## config.mk

```make
export PLATFORM = asap7
export DESIGN_NAME = mem_read_arbiter
export DESIGN_NICKNAME = d
export VERILOG_FILES = /design/src/rtl/mem_arb_pkg.sv /design/src/rtl/rr_picker.sv /design/src/rtl/mem_read_arbiter.sv
export SDC_FILE = /design/constraint.sdc
export NUM_CORES = 1
export LEC_CHECK = 0
export BUFFER_PORTS_ARGS = -buffer_cell BUFx4_ASAP7_75t_R
export CAP_MARGIN = 20
export CORE_UTILIZATION = 40
export CORNER = TC
export DETAILED_ROUTE_END_ITERATION = 8
export PLACE_DENSITY = 0.76
export SYNTH_ARGS = -nofsm -noshare
export SYNTH_HDL_FRONTEND = slang
export SYNTH_SLANG_ARGS = --single-unit
```

## constraint.sdc

```tcl
# times in ps, capacitances in fF
create_clock -name clk -period 345 [get_ports clk]
set_input_delay 34.5 -clock clk [delete_from_list [all_inputs] [get_ports clk]]
set_output_delay 34.5 -clock clk [all_outputs]
set_load 0.5 [all_outputs]
```

## src/rtl/mem_arb_pkg.sv

```systemverilog
// -----------------------------------------------------------------------------
// mem_arb_pkg
// Shared types and constants for the AXI read-channel arbiter.
//   arb_state_e  : arbiter FSM states (idle / address phase / data phase)
//   ARB_ID_WIDTH : width of the AXI ARID/RID fields
//   ARB_LEN_WIDTH: width of the AXI ARLEN field (burst length - 1)
//   idxWidth()   : width needed to hold a master index, never less than 1
// -----------------------------------------------------------------------------
package mem_arb_pkg;

    typedef enum logic [1:0] {
        ARB_IDLE = 2'd0,
        ARB_ADDR = 2'd1,
        ARB_DATA = 2'd2
    } arb_state_e;

    localparam int ARB_ID_WIDTH  = 4;
    localparam int ARB_LEN_WIDTH = 4;

    function automatic int idxWidth(input int n);
        return (n > 1) ? $clog2(n) : 1;
    endfunction

endpackage

```

## src/rtl/rr_picker.sv

```systemverilog
// -----------------------------------------------------------------------------
// rr_picker
// Purely combinational round-robin selector. Scans the request vector starting
// one position above the previous grant and wrapping around, so the master
// that was served last has the lowest priority.
// Ports:
//   req     in  N      request vector
//   last    in  IDX_W  index of the previously granted master
//   gnt_idx out IDX_W  index of the selected master (0 when nothing requests)
//   gnt_any out 1      at least one request is pending
// -----------------------------------------------------------------------------
module rr_picker
    import mem_arb_pkg::*;
#(
    parameter int N     = 3,
    parameter int IDX_W = idxWidth(N)
) (
    input  logic [N-1:0]     req,
    input  logic [IDX_W-1:0] last,
    output logic [IDX_W-1:0] gnt_idx,
    output logic             gnt_any
);

    // Walk offsets 1..N from the last grant; the first pending request wins.
    // Offset N lands back on the last winner, so a lone requester is still served.
    always_comb begin
        int   pos;
        logic found;
        gnt_idx = '0;
        gnt_any = |req;
        found   = 1'b0;
        pos     = 0;
        for (int k = 1; k <= N; k++) begin
            pos = int'(last) + k;
            if (pos >= N) begin
                pos = pos - N;
            end
            if (!found && req[pos]) begin
                gnt_idx = IDX_W'(pos);
                found   = 1'b1;
            end
        end
    end

endmodule

```

## src/rtl/mem_read_arbiter.sv

```systemverilog
// -----------------------------------------------------------------------------
// mem_read_arbiter
// Shares one AXI read channel between N_MASTERS read masters (i_cache, d_cache,
// stream buffer). Round-robin grant, a single burst outstanding at a time, and
// R beats routed back to the winner by RID.
// Ports:
//   clk, rst_n                 clock, asynchronous active-low reset
//   m_arvalid/m_araddr/m_arlen per-master read request, address, length-1
//   m_arready                  one-hot accept pulse to the granted master
//   m_rvalid/m_rlast           one-hot beat valid / last marker to the winner
//   m_rdata                    shared read data (RDATA pass-through)
//   ARVALID/ARREADY/ARID/ARLEN/ARADDR   AXI read address channel
//   RVALID/RLAST/RID/RDATA/RREADY       AXI read data channel
//   busy                       arbiter is not idle
//   rid_err                    sticky flag: a beat with a foreign RID was seen
// -----------------------------------------------------------------------------
module mem_read_arbiter
    import mem_arb_pkg::*;
#(
    parameter int N_MASTERS  = 3,
    parameter int ADDR_WIDTH = 32,
    parameter int DATA_WIDTH = 32,
    parameter int IDX_W      = idxWidth(N_MASTERS)
) (
    input  logic                              clk,
    input  logic                              rst_n,
    input  logic [N_MASTERS-1:0]              m_arvalid,
    input  logic [N_MASTERS*ADDR_WIDTH-1:0]   m_araddr,
    input  logic [N_MASTERS*ARB_LEN_WIDTH-1:0] m_arlen,
    output logic [N_MASTERS-1:0]              m_arready,
    output logic [N_MASTERS-1:0]              m_rvalid,
    output logic [N_MASTERS-1:0]              m_rlast,
    output logic [DATA_WIDTH-1:0]             m_rdata,
    output logic                              ARVALID,
    input  logic                              ARREADY,
    output logic [ARB_ID_WIDTH-1:0]           ARID,
    output logic [ARB_LEN_WIDTH-1:0]          ARLEN,
    output logic [ADDR_WIDTH-1:0]             ARADDR,
    input  logic                              RVALID,
    input  logic                              RLAST,
    input  logic [ARB_ID_WIDTH-1:0]           RID,
    input  logic [DATA_WIDTH-1:0]             RDATA,
    output logic                              RREADY,
    output logic                              busy,
    output logic                              rid_err
);

    arb_state_e                 state_q, state_d;
    logic [IDX_W-1:0]           winner_q, winner_d;
    logic [IDX_W-1:0]           last_grant_q, last_grant_d;
    logic [ADDR_WIDTH-1:0]      addr_q, addr_d;
    logic [ARB_LEN_WIDTH-1:0]   len_q, len_d;
    logic                       rid_err_q, rid_err_d;

    logic [IDX_W-1:0]           pick_idx;
    logic                       pick_any;
    logic [ADDR_WIDTH-1:0]      sel_addr;
    logic [ARB_LEN_WIDTH-1:0]   sel_len;
    logic [N_MASTERS-1:0]       winner_oh;
    logic                       id_match;

    rr_picker #(
        .N     (N_MASTERS),
        .IDX_W (IDX_W)
    ) u_picker (
        .req     (m_arvalid),
        .last    (last_grant_q),
        .gnt_idx (pick_idx),
        .gnt_any (pick_any)
    );

    // Mux out the picked master's address and length with a compare per slot,
    // so an index beyond N_MASTERS-1 can never select past the packed buses.
    always_comb begin
        sel_addr = '0;
        sel_len  = '0;
        for (int i = 0; i < N_MASTERS; i++) begin
            if (pick_idx == IDX_W'(i)) begin
                sel_addr = m_araddr[i*ADDR_WIDTH +: ADDR_WIDTH];
                sel_len  = m_arlen[i*ARB_LEN_WIDTH +: ARB_LEN_WIDTH];
            end
        end
    end

    // One-hot of the latched winner; every per-master strobe is gated by it,
    // which guarantees a non-winner never sees a handshake.
    always_comb begin
        winner_oh = '0;
        for (int i = 0; i < N_MASTERS; i++) begin
            winner_oh[i] = (winner_q == IDX_W'(i));
        end
    end

    assign id_match = (RID == ARB_ID_WIDTH'(winner_q));

    // State and latch registers.
    always_ff @(posedge clk or negedge rst_n) begin
        if (!rst_n) begin
            state_q      <= ARB_IDLE;
            winner_q     <= '0;
            last_grant_q <= IDX_W'(N_MASTERS - 1);
            addr_q       <= '0;
            len_q        <= '0;
            rid_err_q    <= 1'b0;
        end else begin
            state_q      <= state_d;
            winner_q     <= winner_d;
            last_grant_q <= last_grant_d;
            addr_q       <= addr_d;
            len_q        <= len_d;
            rid_err_q    <= rid_err_d;
        end
    end

    // Next-state and handshake decode. The request is captured on the IDLE
    // cycle, so later changes on m_arvalid/m_araddr cannot disturb the burst.
    // Foreign-RID beats are still accepted (RREADY stays high) so the
    // interconnect never stalls on them; they are only flagged.
    always_comb begin
        state_d      = state_q;
        winner_d     = winner_q;
        last_grant_d = last_grant_q;
        addr_d       = addr_q;
        len_d        = len_q;
        rid_err_d    = rid_err_q;
        ARVALID      = 1'b0;
        RREADY       = 1'b0;
        m_arready    = '0;
        m_rvalid     = '0;
        m_rlast      = '0;
        case (state_q)
            ARB_IDLE: begin
                if (pick_any) begin
                    winner_d = pick_idx;
                    addr_d   = sel_addr;
                    len_d    = sel_len;
                    state_d  = ARB_ADDR;
                end
            end
            ARB_ADDR: begin
                ARVALID = 1'b1;
                if (ARREADY) begin
                    m_arready = winner_oh;
                    state_d   = ARB_DATA;
                end
            end
            ARB_DATA: begin
                RREADY = 1'b1;
                if (RVALID) begin
                    if (id_match) begin
                        m_rvalid = winner_oh;
                        if (RLAST) begin
                            m_rlast      = winner_oh;
                            last_grant_d = winner_q;
                            state_d      = ARB_IDLE;
                        end
                    end else begin
                        rid_err_d = 1'b1;
                    end
                end
            end
            default: begin
                state_d = ARB_IDLE;
            end
        endcase
    end

    assign ARID    = ARB_ID_WIDTH'(winner_q);
    assign ARLEN   = len_q;
    assign ARADDR  = addr_q;
    assign m_rdata = RDATA;
    assign busy    = (state_q != ARB_IDLE);
    assign rid_err = rid_err_q;

endmodule

```

==> results of run 1 <==
[sequential cells by signal (all words and copies together) (netlist names)]
signal	count
winner_q	2
rid_err	1
state_q	2
last_grant_q	2
ARADDR	32
ARLEN	4
[through the flow]
step	util, %	instance area, sq um	power (W)
final	58.8	59.0	0.000910
after detailed placement	58.2	58.4	0.000855
after global routing	58.8	59.0	0.000945
after CTS	58.7	58.9	0.000915
after global placement	58.2	58.4	0.000849
after floorplan	-	42.8	0.000666
[placed cells by master (no fill, tap or decap)]
master       Yosys  final
AND2x2           1      1
AND3x1          16     16
AND4x1          35     35
AND4x2           1      1
AO21x1          40     40
AO221x1          1      1
AOI21x1          1      1
BUFx2           51      7
BUFx3            6      9
BUFx4            0    170
BUFx6f           5      2
DFFASRHQNx1     43     43
INVx1           46     46
NAND2x1          6      6
NAND3x2          1      1
NOR2x1           4      4
OA211x2          1      1
OA21x2           3      3
OA222x2         35     35
OA22x2           1      1
OAI21x1          1      1
OR2x2            1      1
OR3x1            3      3
TIEHIx1          1     43
TIELOx1          1      2
XOR2x2           2      2
[worst max-delay path, delay by kind of cell (launching register included)]
kind | cells | cell delay [ps]
DFF | 1 | 72
xor gates and xnor gates | 1 | 38
and+or+nand+nor | 3 | 106
buffers and inverters | 1 | 23
[worst max-delay path by stage]
stage,from,end,slack [ps],depth (start not counted)
5_1_grt,winner_q[0]$_DFFE_PN0P_,m_rlast[0],5,5
6_report,winner_q[0]$_DFFE_PN0P_,m_rlast[1],16,5
2_1_floorplan,last_grant_q[0]$_DFFE_PN0P_,ARADDR[29]$_DFFE_PN0P_,84,7
4_1_cts,winner_q[0]$_DFFE_PN0P_,m_rlast[0],5,5
3_3_place_gp,last_grant_q[1]$_DFFE_PN1P_,ARADDR[18]$_DFFE_PN0P_,59,5
3_5_place_dp,last_grant_q[0]$_DFFE_PN0P_,ARADDR[29]$_DFFE_PN0P_,54,6
[cell usage after synthesis, drive strengths merged (2+ instances only)]
master     number
AO21           40
DFFASRHQN      43
XOR2            2
INV            46
OA222          35
AND4           36
NAND2           6
BUF            62
OR3             3
NOR2            4
OA21            3
AND3           16
[cells by family (layout without fill, tap and decap cells)]
kind of cell / Yosys count / after routing
other cells: 2 / 45
xor+xnor: 2 / 2
flops: 43 / 43
compound gates: 83 / 83
simple gates: 68 / 68
buf+inv: 108 / 234
[routing by layer]
layer | vias to the layer above | global-route usage (%)
M1 | 1383 | -
M2 | 1955 | 20.1
M3 | 354 | 18.4
M4 | 134 | 4.97
M5 | 18 | 4.14
M6 | 0 | 0.384
M7 | - | 0
[cell type report]
type | instances | area [sq um] | share of cell area [%]
clock buffers | 6 | 0.437 | 0.742
flip-flops and latches | 43 | 16.3 | 27.6
tie cells | 45 | 1.97 | 3.34
repair buffers | 182 | 18.5 | 31.4
inverters | 46 | 2.01 | 3.41
well taps | 74 | 2.16 | 3.66
multi-input cells | 153 | 17.6 | 29.8
[repair_timing]
item / in CTS / in global routing
setup buffers: 0 / 1
hold endpoints to repair: 42 / 0
setup endpoints to repair: 0 / 3
hold buffers: 1 / 0
[power breakdown]
group / internal (W) / switching, W / leakage [nW]
Combinational: 0.000327 / 0.000234 / 37.6
Sequential: 0.000260 / 0.0000275 / 7.94
Clock: 0.0000178 / 0.0000439 / 0.409
==> impl_results.md, run 1 <==
- IO buf count: 170
- CTS Root Buffer Type: BUFx2
- Critical Path AT: 294 ps
- Shortest clock period the worst path allows after layout: 329 ps
- Final hold viol count: 0
- Gr ovfl total: 0
- Period Utilization, post-route: 95.3%
- Final worst-path setup slack: 16.1 ps
- Synthesized netlist cell count: 306
- Cells on worst reg2reg path: 6
- Count of nets after finishing: 628
- Cells traversed along the worst timing path: XOR2x2 -> AND3x1 -> AND4x2 -> AND3x1 -> BUFx4
- Number of maximum-capacitance constraint violations: 0
- R2r endpoint: ARADDR[11]$_DFFE_PN0P_
- Uppermost layer routed: M6
- Number of filler cells placed in the layout: 543
- Area share of fa/ha/maj cells after synthesis: 0%
- 1st-pass router iterations: 4
- Via density per instance: 7.00
- Clk slew on worst S/H paths: 38 ps
- Drt wl/cell: 2.15 um
- Largest net degree at the start of global routing: 44
- CTS-repair resized insts: 0
- Startpoint kind of the worst setup timing path: flip-flop
- Number of instances in the placed design: 541
- Number of storage elements in the synthesis netlist: 43
- Area leader, netlist: DFFASRHQNx1
- Fraction of final layout cells sized beyond drive strength 1: 49.3%
- Worst slack at placement: 53.6 ps
- Yosys top cell area share: 39.8%
- Half-perimeter wire length of the detailed placement result: 888 um
- Total setup violations reported at the end of the flow: 0
- Outcome: completed
- Warnings, synthesis: 1
- Routed M4 length: 166 um
- Total Routed Length: 1180 um
- Count of different cell masters after synthesis: 25
- Peak clock frequency supported by timing: 3040 MHz
- I/O Pins: 237
- Hold/Removal Path Class: input port to async pin
- Clock latency reported for the late side of the worst-skew pair: 54 ps
- Antenna Nets Post-Route: 0
- XOR/XNOR Fraction of Synth Area: 0.783%
- 1st-iter DRT viols: 84
- Reg2reg setup slack: 48 ps
- Unrepaired setup endpoints after global routing: false
- Die Outline Area: 147 sq um
- Fraction of synthesis flops using an asynchronous set or reset pin: 100%
- Crit-path max cell delay: 72 ps
- Worst path most repeated cell: AND3x1
- Endpoint kind of the worst setup timing path: output port
- Max Clock Skew: 5.72 ps
- Post-layout instance count excluding filler cells: 549
- Overall Global Routing Usage: 9.68%
- First-pass GRT wire length: 1840 um
- M3 wire length: 535 um
- Chip Width: 12.1 um
- Total number of H-tree levels: 2
- Mean post-synth cell area: 0.134 sq um
- Most instantiated flip-flop cell in the synthesis netlist: DFFASRHQNx1
- Placeable core region: 100 sq um
- Leading cell types by total area after synthesis: DFFASRHQNx1 40%, OA222x2 15%, BUFx2 9.1%
- Peak supply drop: 4.61 mV
- Number of buffers inserted during clock tree synthesis: 5
- Synthesis-to-layout area growth: 44.0%
- Residual DRC count: 0
- Worst-path cell with the longest stage delay: DFFASRHQNx1
- Simple-gate portion of the synthesized area: 16.3%
- Slew at the pin closest to its max-slew limit: 129 ps
- Die Y: 12.1 um
- Via count of the first global-routing pass: 3,821
- Netlist area before placement: 41.0 sq um
- CTS sink count: 43
- Starting Density: 40.8%
- Routed length on M2: 382 um
- Worst rel slew slack: 59.7%
- Final total negative setup slack: 0 ps
- Worst hold margin: 3.59 ps
- Worst Path Max Fanout: 4
- Leakage power figure: 45.9 nW
- Total number of vias: 3,844
- Final slew viol count: 0
- Std cell rows: 37
- Post-synthesis sequential area ratio: 39.8%
- Diodes inserted: 0
- CTS tree: done
- Bufs on Longest Clock Path: 2
- Final Wtd Congestion: 0.555
- Power density cells: 15,400 nW/um^2
- Dominant combinational cell family by area after synthesis: compound AO/OA/AOI/OAI gates
- Worst EP required: 311 ps
- Startpoint-to-endpoint class of the critical path: flip-flop to output port
- RR Startpoint: last_grant_q[0]$_DFFE_PN0P_
- Complex-gate fraction of the synthesized area: 25.8%
Power figures use the tool's default switching activity.
==> inputs of run 2 (changes only) <==
--- a/config.mk
+++ b/config.mk
@@ -10,6 +10,7 @@
 export CORE_UTILIZATION = 40
 export CORNER = TC
 export DETAILED_ROUTE_END_ITERATION = 8
+export GPL_TIMING_DRIVEN = 0
 export PLACE_DENSITY = 0.76
 export SYNTH_ARGS = -nofsm -noshare
 export SYNTH_HDL_FRONTEND = slang
==> run 2 against run 1 <==
Effect of this change:
- clock power is 35% higher
- flip-flop and latch count did not move
- total power grew 7.4%
- sequential share of layout area decreased by 3.3 points
- critical path type unchanged
==> impl_results.md, run 2 (synthesis gave the netlist of run 1 again) <==
- Outcome: completed
- Number of maximum-capacitance constraint violations: 0
- First-pass GRT wire length: 2010 um
- M3 wire length: 557 um
- RR Startpoint: last_grant_q[0]$_DFFE_PN0P_
- Chip Width: 12.1 um
- Peak clock frequency supported by timing: 3000 MHz
- Routed length on M2: 449 um
- Die Outline Area: 147 sq um
- Half-perimeter wire length of the detailed placement result: 1060 um
- Share of power burned in the clock network: 8.6%
- Via count of the first global-routing pass: 4,147
- Most frequent standard cell in the layout excluding fill and tap cells: BUFx4
- Fraction of final layout cells sized beyond drive strength 1: 57.4%
- Highest-utilization routing layer at the global route stage: M2
- Diodes inserted: 0
- IO buf count: 202
- Placeable core region: 100 sq um
- Residual DRC count: 0
- Die Y: 12.1 um
- Max Clock Skew: 6.07 ps
- I/O Pins: 237
- Critical Path AT: 299 ps
- Internal Dissipation: 0.000659 W
- Sw Ratio: 32.6%
- Via density per instance: 6.52
- Endpoint kind of the worst setup timing path: output port
- Cell area after layout: 66.9 sq um
- Period Utilization, post-route: 96.6%
- Peak supply drop: 4.91 mV
- Net switching power figure: 0.000318 W
- Startpoint-to-endpoint class of the critical path: flip-flop to output port
- Worst rel slew slack: 65.0%
- Number of filler cells placed in the layout: 611
- R2r endpoint: ARADDR[12]$_DFFE_PN0P_
- Worst hold margin: 2.27 ps
- Overall power: 0.000977 W
- Std cell rows: 37
- M4 track demand over resource: 5.59%
- Startpoint kind of the worst setup timing path: flip-flop
- CTS tree: done
- Total setup violations reported at the end of the flow: 0
- Post-layout instance count excluding filler cells: 637
- Antenna Nets Post-Route: 0
- CTS Root Buffer Type: BUFx2
- Starting Density: 40.8%
- Clock latency reported for the late side of the worst-skew pair: 56 ps
- Sequential power share: 29.3%
- Sequential cell area: 16.3 sq um
- Final Wtd Congestion: 0.566
- Shortest clock period the worst path allows after layout: 333 ps
- Flip-flop count of the largest register after layout: 32
- Standard cell area after detailed placement: 65.6 sq um
- Area of combinational cells with multiple inputs: 17.7 sq um
- 1st-iter DRT viols: 99
- Count of nets after finishing: 714
- Fraction of power consumed by combinational cells: 62.1%
- 1st-pass router iterations: 4
- Final total negative setup slack: 0 ps
- Power density cells: 14,600 nW/um^2
- Worst Path Max Fanout: 4
- Total number of vias: 4,152
- Final slew viol count: 0
- Synthesis-to-layout area growth: 63.4%
- Gr ovfl total: 0
- Leakage power figure: 55.5 nW
- Number of instances in the placed design: 625
- Global routing usage on M3: 19.3%
- Routed M4 length: 172 um
- Clk slew on worst S/H paths: 41 ps
- CTS sink count: 43
- Overall Global Routing Usage: 10.6%
- Cells on worst reg2reg path: 7
- Drt wl/cell: 2.03 um
- Bufs on Longest Clock Path: 2
- Slew at the pin closest to its max-slew limit: 112 ps
- M2 usage: 22.2%
- Worst EP required: 311 ps
- Number of buffers inserted during clock tree synthesis: 5
- Hold/Removal Path Class: input port to async pin
- Most frequent cells in the layout: 202 x BUFx4, 58 x BUFx2, 46 x INVx1, 43 x DFFASRHQNx1, 43 x TIEHIx1
- Largest net degree at the start of global routing: 44
- Reg2reg setup slack: 55 ps
- Total Routed Length: 1300 um
- Final hold viol count: 0
- Unrepaired setup endpoints after global routing: false
- Total number of H-tree levels: 2
==> run 2: changes by cell type in the layout (fill, tap and decap cells not counted) <==
cell and delta:
AND3x1 -1, AND3x4 +1, BUFx2 +51, BUFx3 -1, BUFx4 +32, BUFx6f +4, BUFx8 +2
==> run 2: how the worst max path moves through the flow <==
stage	startpoint	endpoint	slack, ps
after floorplan	last_grant_q[0]$_DFFE_PN0P_	ARADDR[29]$_DFFE_PN0P_	84
after global placement	winner_q[0]$_DFFE_PN0P_	m_rlast[0]	53
after detailed placement	winner_q[0]$_DFFE_PN0P_	m_rlast[2]	51
after CTS	winner_q[1]$_DFFE_PN0P_	m_rlast[2]	7
after global routing	winner_q[1]$_DFFE_PN0P_	m_rlast[0]	3
final	winner_q[1]$_DFFE_PN0P_	m_rlast[0]	12
==> run 2: cell type report <==
cell class,count,area share (%)
timing repair buffer,206,31.3
multi-input combinational,153,26.5
sequential,43,24.4
buffer,62,7.52
tap,74,3.23
inverter,46,3.01
tie,45,2.94
clock buffer,8,1.18
==> run 2: what timing repair did <==
action / CTS / global route
pin swaps: 1 / 1
gates resized for setup: 2 / 1
endpoints found under the hold margin: 42 / 0
endpoints found under the setup margin: 3 / 3
hold buffers: 1 / 0
setup buffers: 3 / 0
==> run 2: worst max-delay path: stages, from the launching register on <==
cell and delay, ps:
DFFASRHQNx1 63, BUFx3 25, XOR2x2 34, AND3x4 27
AND4x2 42, AND3x1 27, BUFx4 23
==> run 2: power by group through the flow <==
stage | combinational [W] | clock (W) | sequential (W)
finish | 0.000607 | 0.0000837 | 0.000286
global route | 0.000636 | 0.0000893 | 0.000290
CTS | 0.000609 | 0.0000849 | 0.000287
detailed placement | 0.000599 | 0 | 0.000292
global placement | 0.000594 | 0 | 0.000291
floorplan | 0.000377 | 0 | 0.000289
==> run 2: per-layer routing <==
metal,vias to the layer above,part of all wire (%)
M1,1557,-
M3,372,43
M5,0,9.0
M2,2086,35
M7,-,0
M6,0,0
M4,137,13
==> run 2: stage by stage <==
step	utilization, %	setup slack, ps
4_1_cts	66.6	6.60
3_3_place_gp	65.4	53.2
5_1_grt	66.7	2.77
2_1_floorplan	-	83.5
6_report	66.7	11.9
3_5_place_dp	65.4	51.2
==> inputs of run 3 (changes only) <==
--- a/config.mk
+++ b/config.mk
@@ -7,11 +7,11 @@
 export LEC_CHECK = 0
 export BUFFER_PORTS_ARGS = -buffer_cell BUFx4_ASAP7_75t_R
 export CAP_MARGIN = 20
-export CORE_UTILIZATION = 40
+export CORE_UTILIZATION = 43
 export CORNER = TC
 export DETAILED_ROUTE_END_ITERATION = 8
 export GPL_TIMING_DRIVEN = 0
-export PLACE_DENSITY = 0.76
+export PLACE_DENSITY = 0.81
 export SYNTH_ARGS = -nofsm -noshare
 export SYNTH_HDL_FRONTEND = slang
 export SYNTH_SLANG_ARGS = --single-unit
==> run 3 against run 2 <==
Effect of this change:
- register-to-register slack hardly changed
- clock skew decreased by 1.4 ps
- clock power is 0.6% higher
- cell area is 0.24% higher
==> impl_results.md, run 3 (synthesis gave the netlist of run 1 again) <==
- Half-perimeter wire length of the detailed placement result: 1080 um
- Final worst-path setup slack: 5.91 ps
- Via count of the first global-routing pass: 4,267
- Flip-flop count of the largest register after layout: 32
- Number of maximum-capacitance constraint violations: 0
- Die Outline Area: 138 sq um
- Chip Width: 11.8 um
- Diodes inserted: 0
- Standard cell area after detailed placement: 65.5 sq um
- Buffering stage count on the worst path with inverters included: 2
- Worst-path cell with the longest stage delay: DFFASRHQNx1
- 1st-pass router iterations: 4
- Worst EP required: 311 ps
- Drt wl/cell: 2.08 um
- Count of nets after finishing: 717
- Bufs on Longest Clock Path: 2
- Endpoint kind of the worst setup timing path: output port
- Final Wtd Congestion: 0.561
- Total number of vias: 4,286
- Via density per instance: 6.75
- Crit-path max cell delay: 70 ps
- Hold/Removal Path Class: input port to async pin
- I/O Pins: 237
- Worst Path Max Fanout: 5
- Net switching power figure: 0.000322 W
- Cells traversed along the worst timing path: BUFx6f -> XOR2x2 -> AND3x4 -> AND4x2 -> AND3x1 -> BUFx4
- Shortest clock period the worst path allows after layout: 339 ps
- First-pass GRT wire length: 2030 um
- Gr ovfl total: 0
- Number of instances in the placed design: 621
- Total setup violations reported at the end of the flow: 0
- CTS sink count: 43
- Fraction of final layout cells sized beyond drive strength 1: 57.5%
- Cell area after layout: 67.1 sq um
- Placeable core region: 91.9 sq um
- Most frequent standard cell in the layout excluding fill and tap cells: BUFx4
- IO buf count: 202
- Final slew viol count: 0
- Die Y: 11.8 um
- Number of filler cells placed in the layout: 502
- Gate family responsible for the most delay along the worst path: simple AND/OR/NAND/NOR gates
- Power density cells: 14,700 nW/um^2
- Worst hold margin: 0.426 ps
- Largest net degree at the start of global routing: 44
- Overall Global Routing Usage: 11.4%
- Sw Ratio: 32.7%
- Worst slack at placement: 50.4 ps
- Startpoint-to-endpoint class of the critical path: flip-flop to output port
- Leakage power figure: 56.0 nW
- Final hold viol count: 0
- Starting Density: 44.6%
- Max Clock Skew: 4.68 ps
- End-of-flow core utilization: 73.0%
- Share of power burned in the clock network: 8.5%
- Clock latency reported for the late side of the worst-skew pair: 55 ps
- Critical Path AT: 305 ps
- Clk slew on worst S/H paths: 39 ps
- Most frequent cells in the layout: 202 x BUFx4, 57 x BUFx2, 46 x INVx1, 43 x DFFASRHQNx1, 43 x TIEHIx1
- Sequential power share: 29.2%
- Worst rel slew slack: 63.0%
- Synthesis-to-layout area growth: 63.8%
- Total Routed Length: 1320 um
- CTS tree: done
- Slew at the pin closest to its max-slew limit: 118 ps
- Residual DRC count: 0
- CTS Root Buffer Type: BUFx2
- Peak clock frequency supported by timing: 2950 MHz
- Peak supply drop: 4.82 mV
- Post-layout instance count excluding filler cells: 635
- Fraction of power consumed by combinational cells: 62.3%
- Startpoint kind of the worst setup timing path: flip-flop
- Period Utilization, post-route: 98.3%
- Total number of H-tree levels: 2
- Internal Dissipation: 0.000664 W
- 1st-iter DRT viols: 111
- Number of buffers inserted during clock tree synthesis: 5
- Std cell rows: 35
- Antenna Nets Post-Route: 0
- Reg2reg setup slack: 55 ps
- Outcome: completed
-- run 3: cell count changes in the layout (fill, tap and decap cells not counted), sizes merged --
| cell | before | now |
|---|---|---|
| BUF | 276 | 278 |
-- run 3: cell type report --
type                       instances  area (sq um)  area share, %
tie                               45          1.97           2.93
buffer                            62          5.09           7.59
sequential                        43          16.3           24.3
multi-input combinational        153          17.7           26.4
timing repair buffer             209          21.2           31.6
tap                               70          2.04           3.04
inverter                          46          2.01           3.00
clock buffer                       7         0.744           1.11
-- run 3: repair_timing --
action	CTS	global route
resized for setup	2	2
endpoints found under the hold margin	42	0
pin swaps	1	1
endpoints found under the setup margin	3	3
gates cloned	0	0
setup buffers	3	3
hold buffers	1	0
-- run 3: stage by stage --
| step | setup TNS (ps) | total power (W) |
|---|---|---|
| after floorplan | 0 | 0.000666 |
| after global placement | 0 | 0.000883 |
| after detailed placement | 0 | 0.000891 |
| after CTS | 0 | 0.000976 |
| after global routing | -6.12 | 0.00102 |
| final | 0 | 0.000987 |
-- run 3: power groups by stage --
stage / sequential (W) / combinational (W) / clock [W]
floorplan: 0.000289 / 0.000377 / 0
global placement: 0.000291 / 0.000592 / 0
detailed placement: 0.000293 / 0.000598 / 0
CTS: 0.000288 / 0.000604 / 0.0000844
global route: 0.000292 / 0.000643 / 0.0000884
finish: 0.000288 / 0.000615 / 0.0000842
-- run 3: final timing paths --
kind / from / end / depth (start not counted)
hold / removal: rst_n / ARADDR[20]$_DFFE_PN0P_ / 2
setup / recovery: winner_q[1]$_DFFE_PN0P_ / m_rlast[1] / 6
min in group clk: RVALID / rid_err$_DFFE_PN0P_ / 3
max in group asynchronous: rst_n / last_grant_q[1]$_DFFE_PN1P_ / 2
hold reg to reg: rid_err$_DFFE_PN0P_ / rid_err$_DFFE_PN0P_ / 1
setup reg to reg: last_grant_q[0]$_DFFE_PN0P_ / ARADDR[9]$_DFFE_PN0P_ / 7
-- run 3: layer usage --
| metal | up-vias | wire length, um | track usage (%) | share of wire, % |
|---|---|---|---|---|
| M7 | - | 0 | 0 | 0 |
| M5 | 0 | 156 | 7.44 | 12 |
| M4 | 137 | 198 | 5.29 | 15 |
| M3 | 391 | 556 | 20.7 | 42 |
| M2 | 2196 | 412 | 23.4 | 31 |
| M1 | 1562 | - | - | - |
| M6 | 0 | 0 | 0 | 0 |
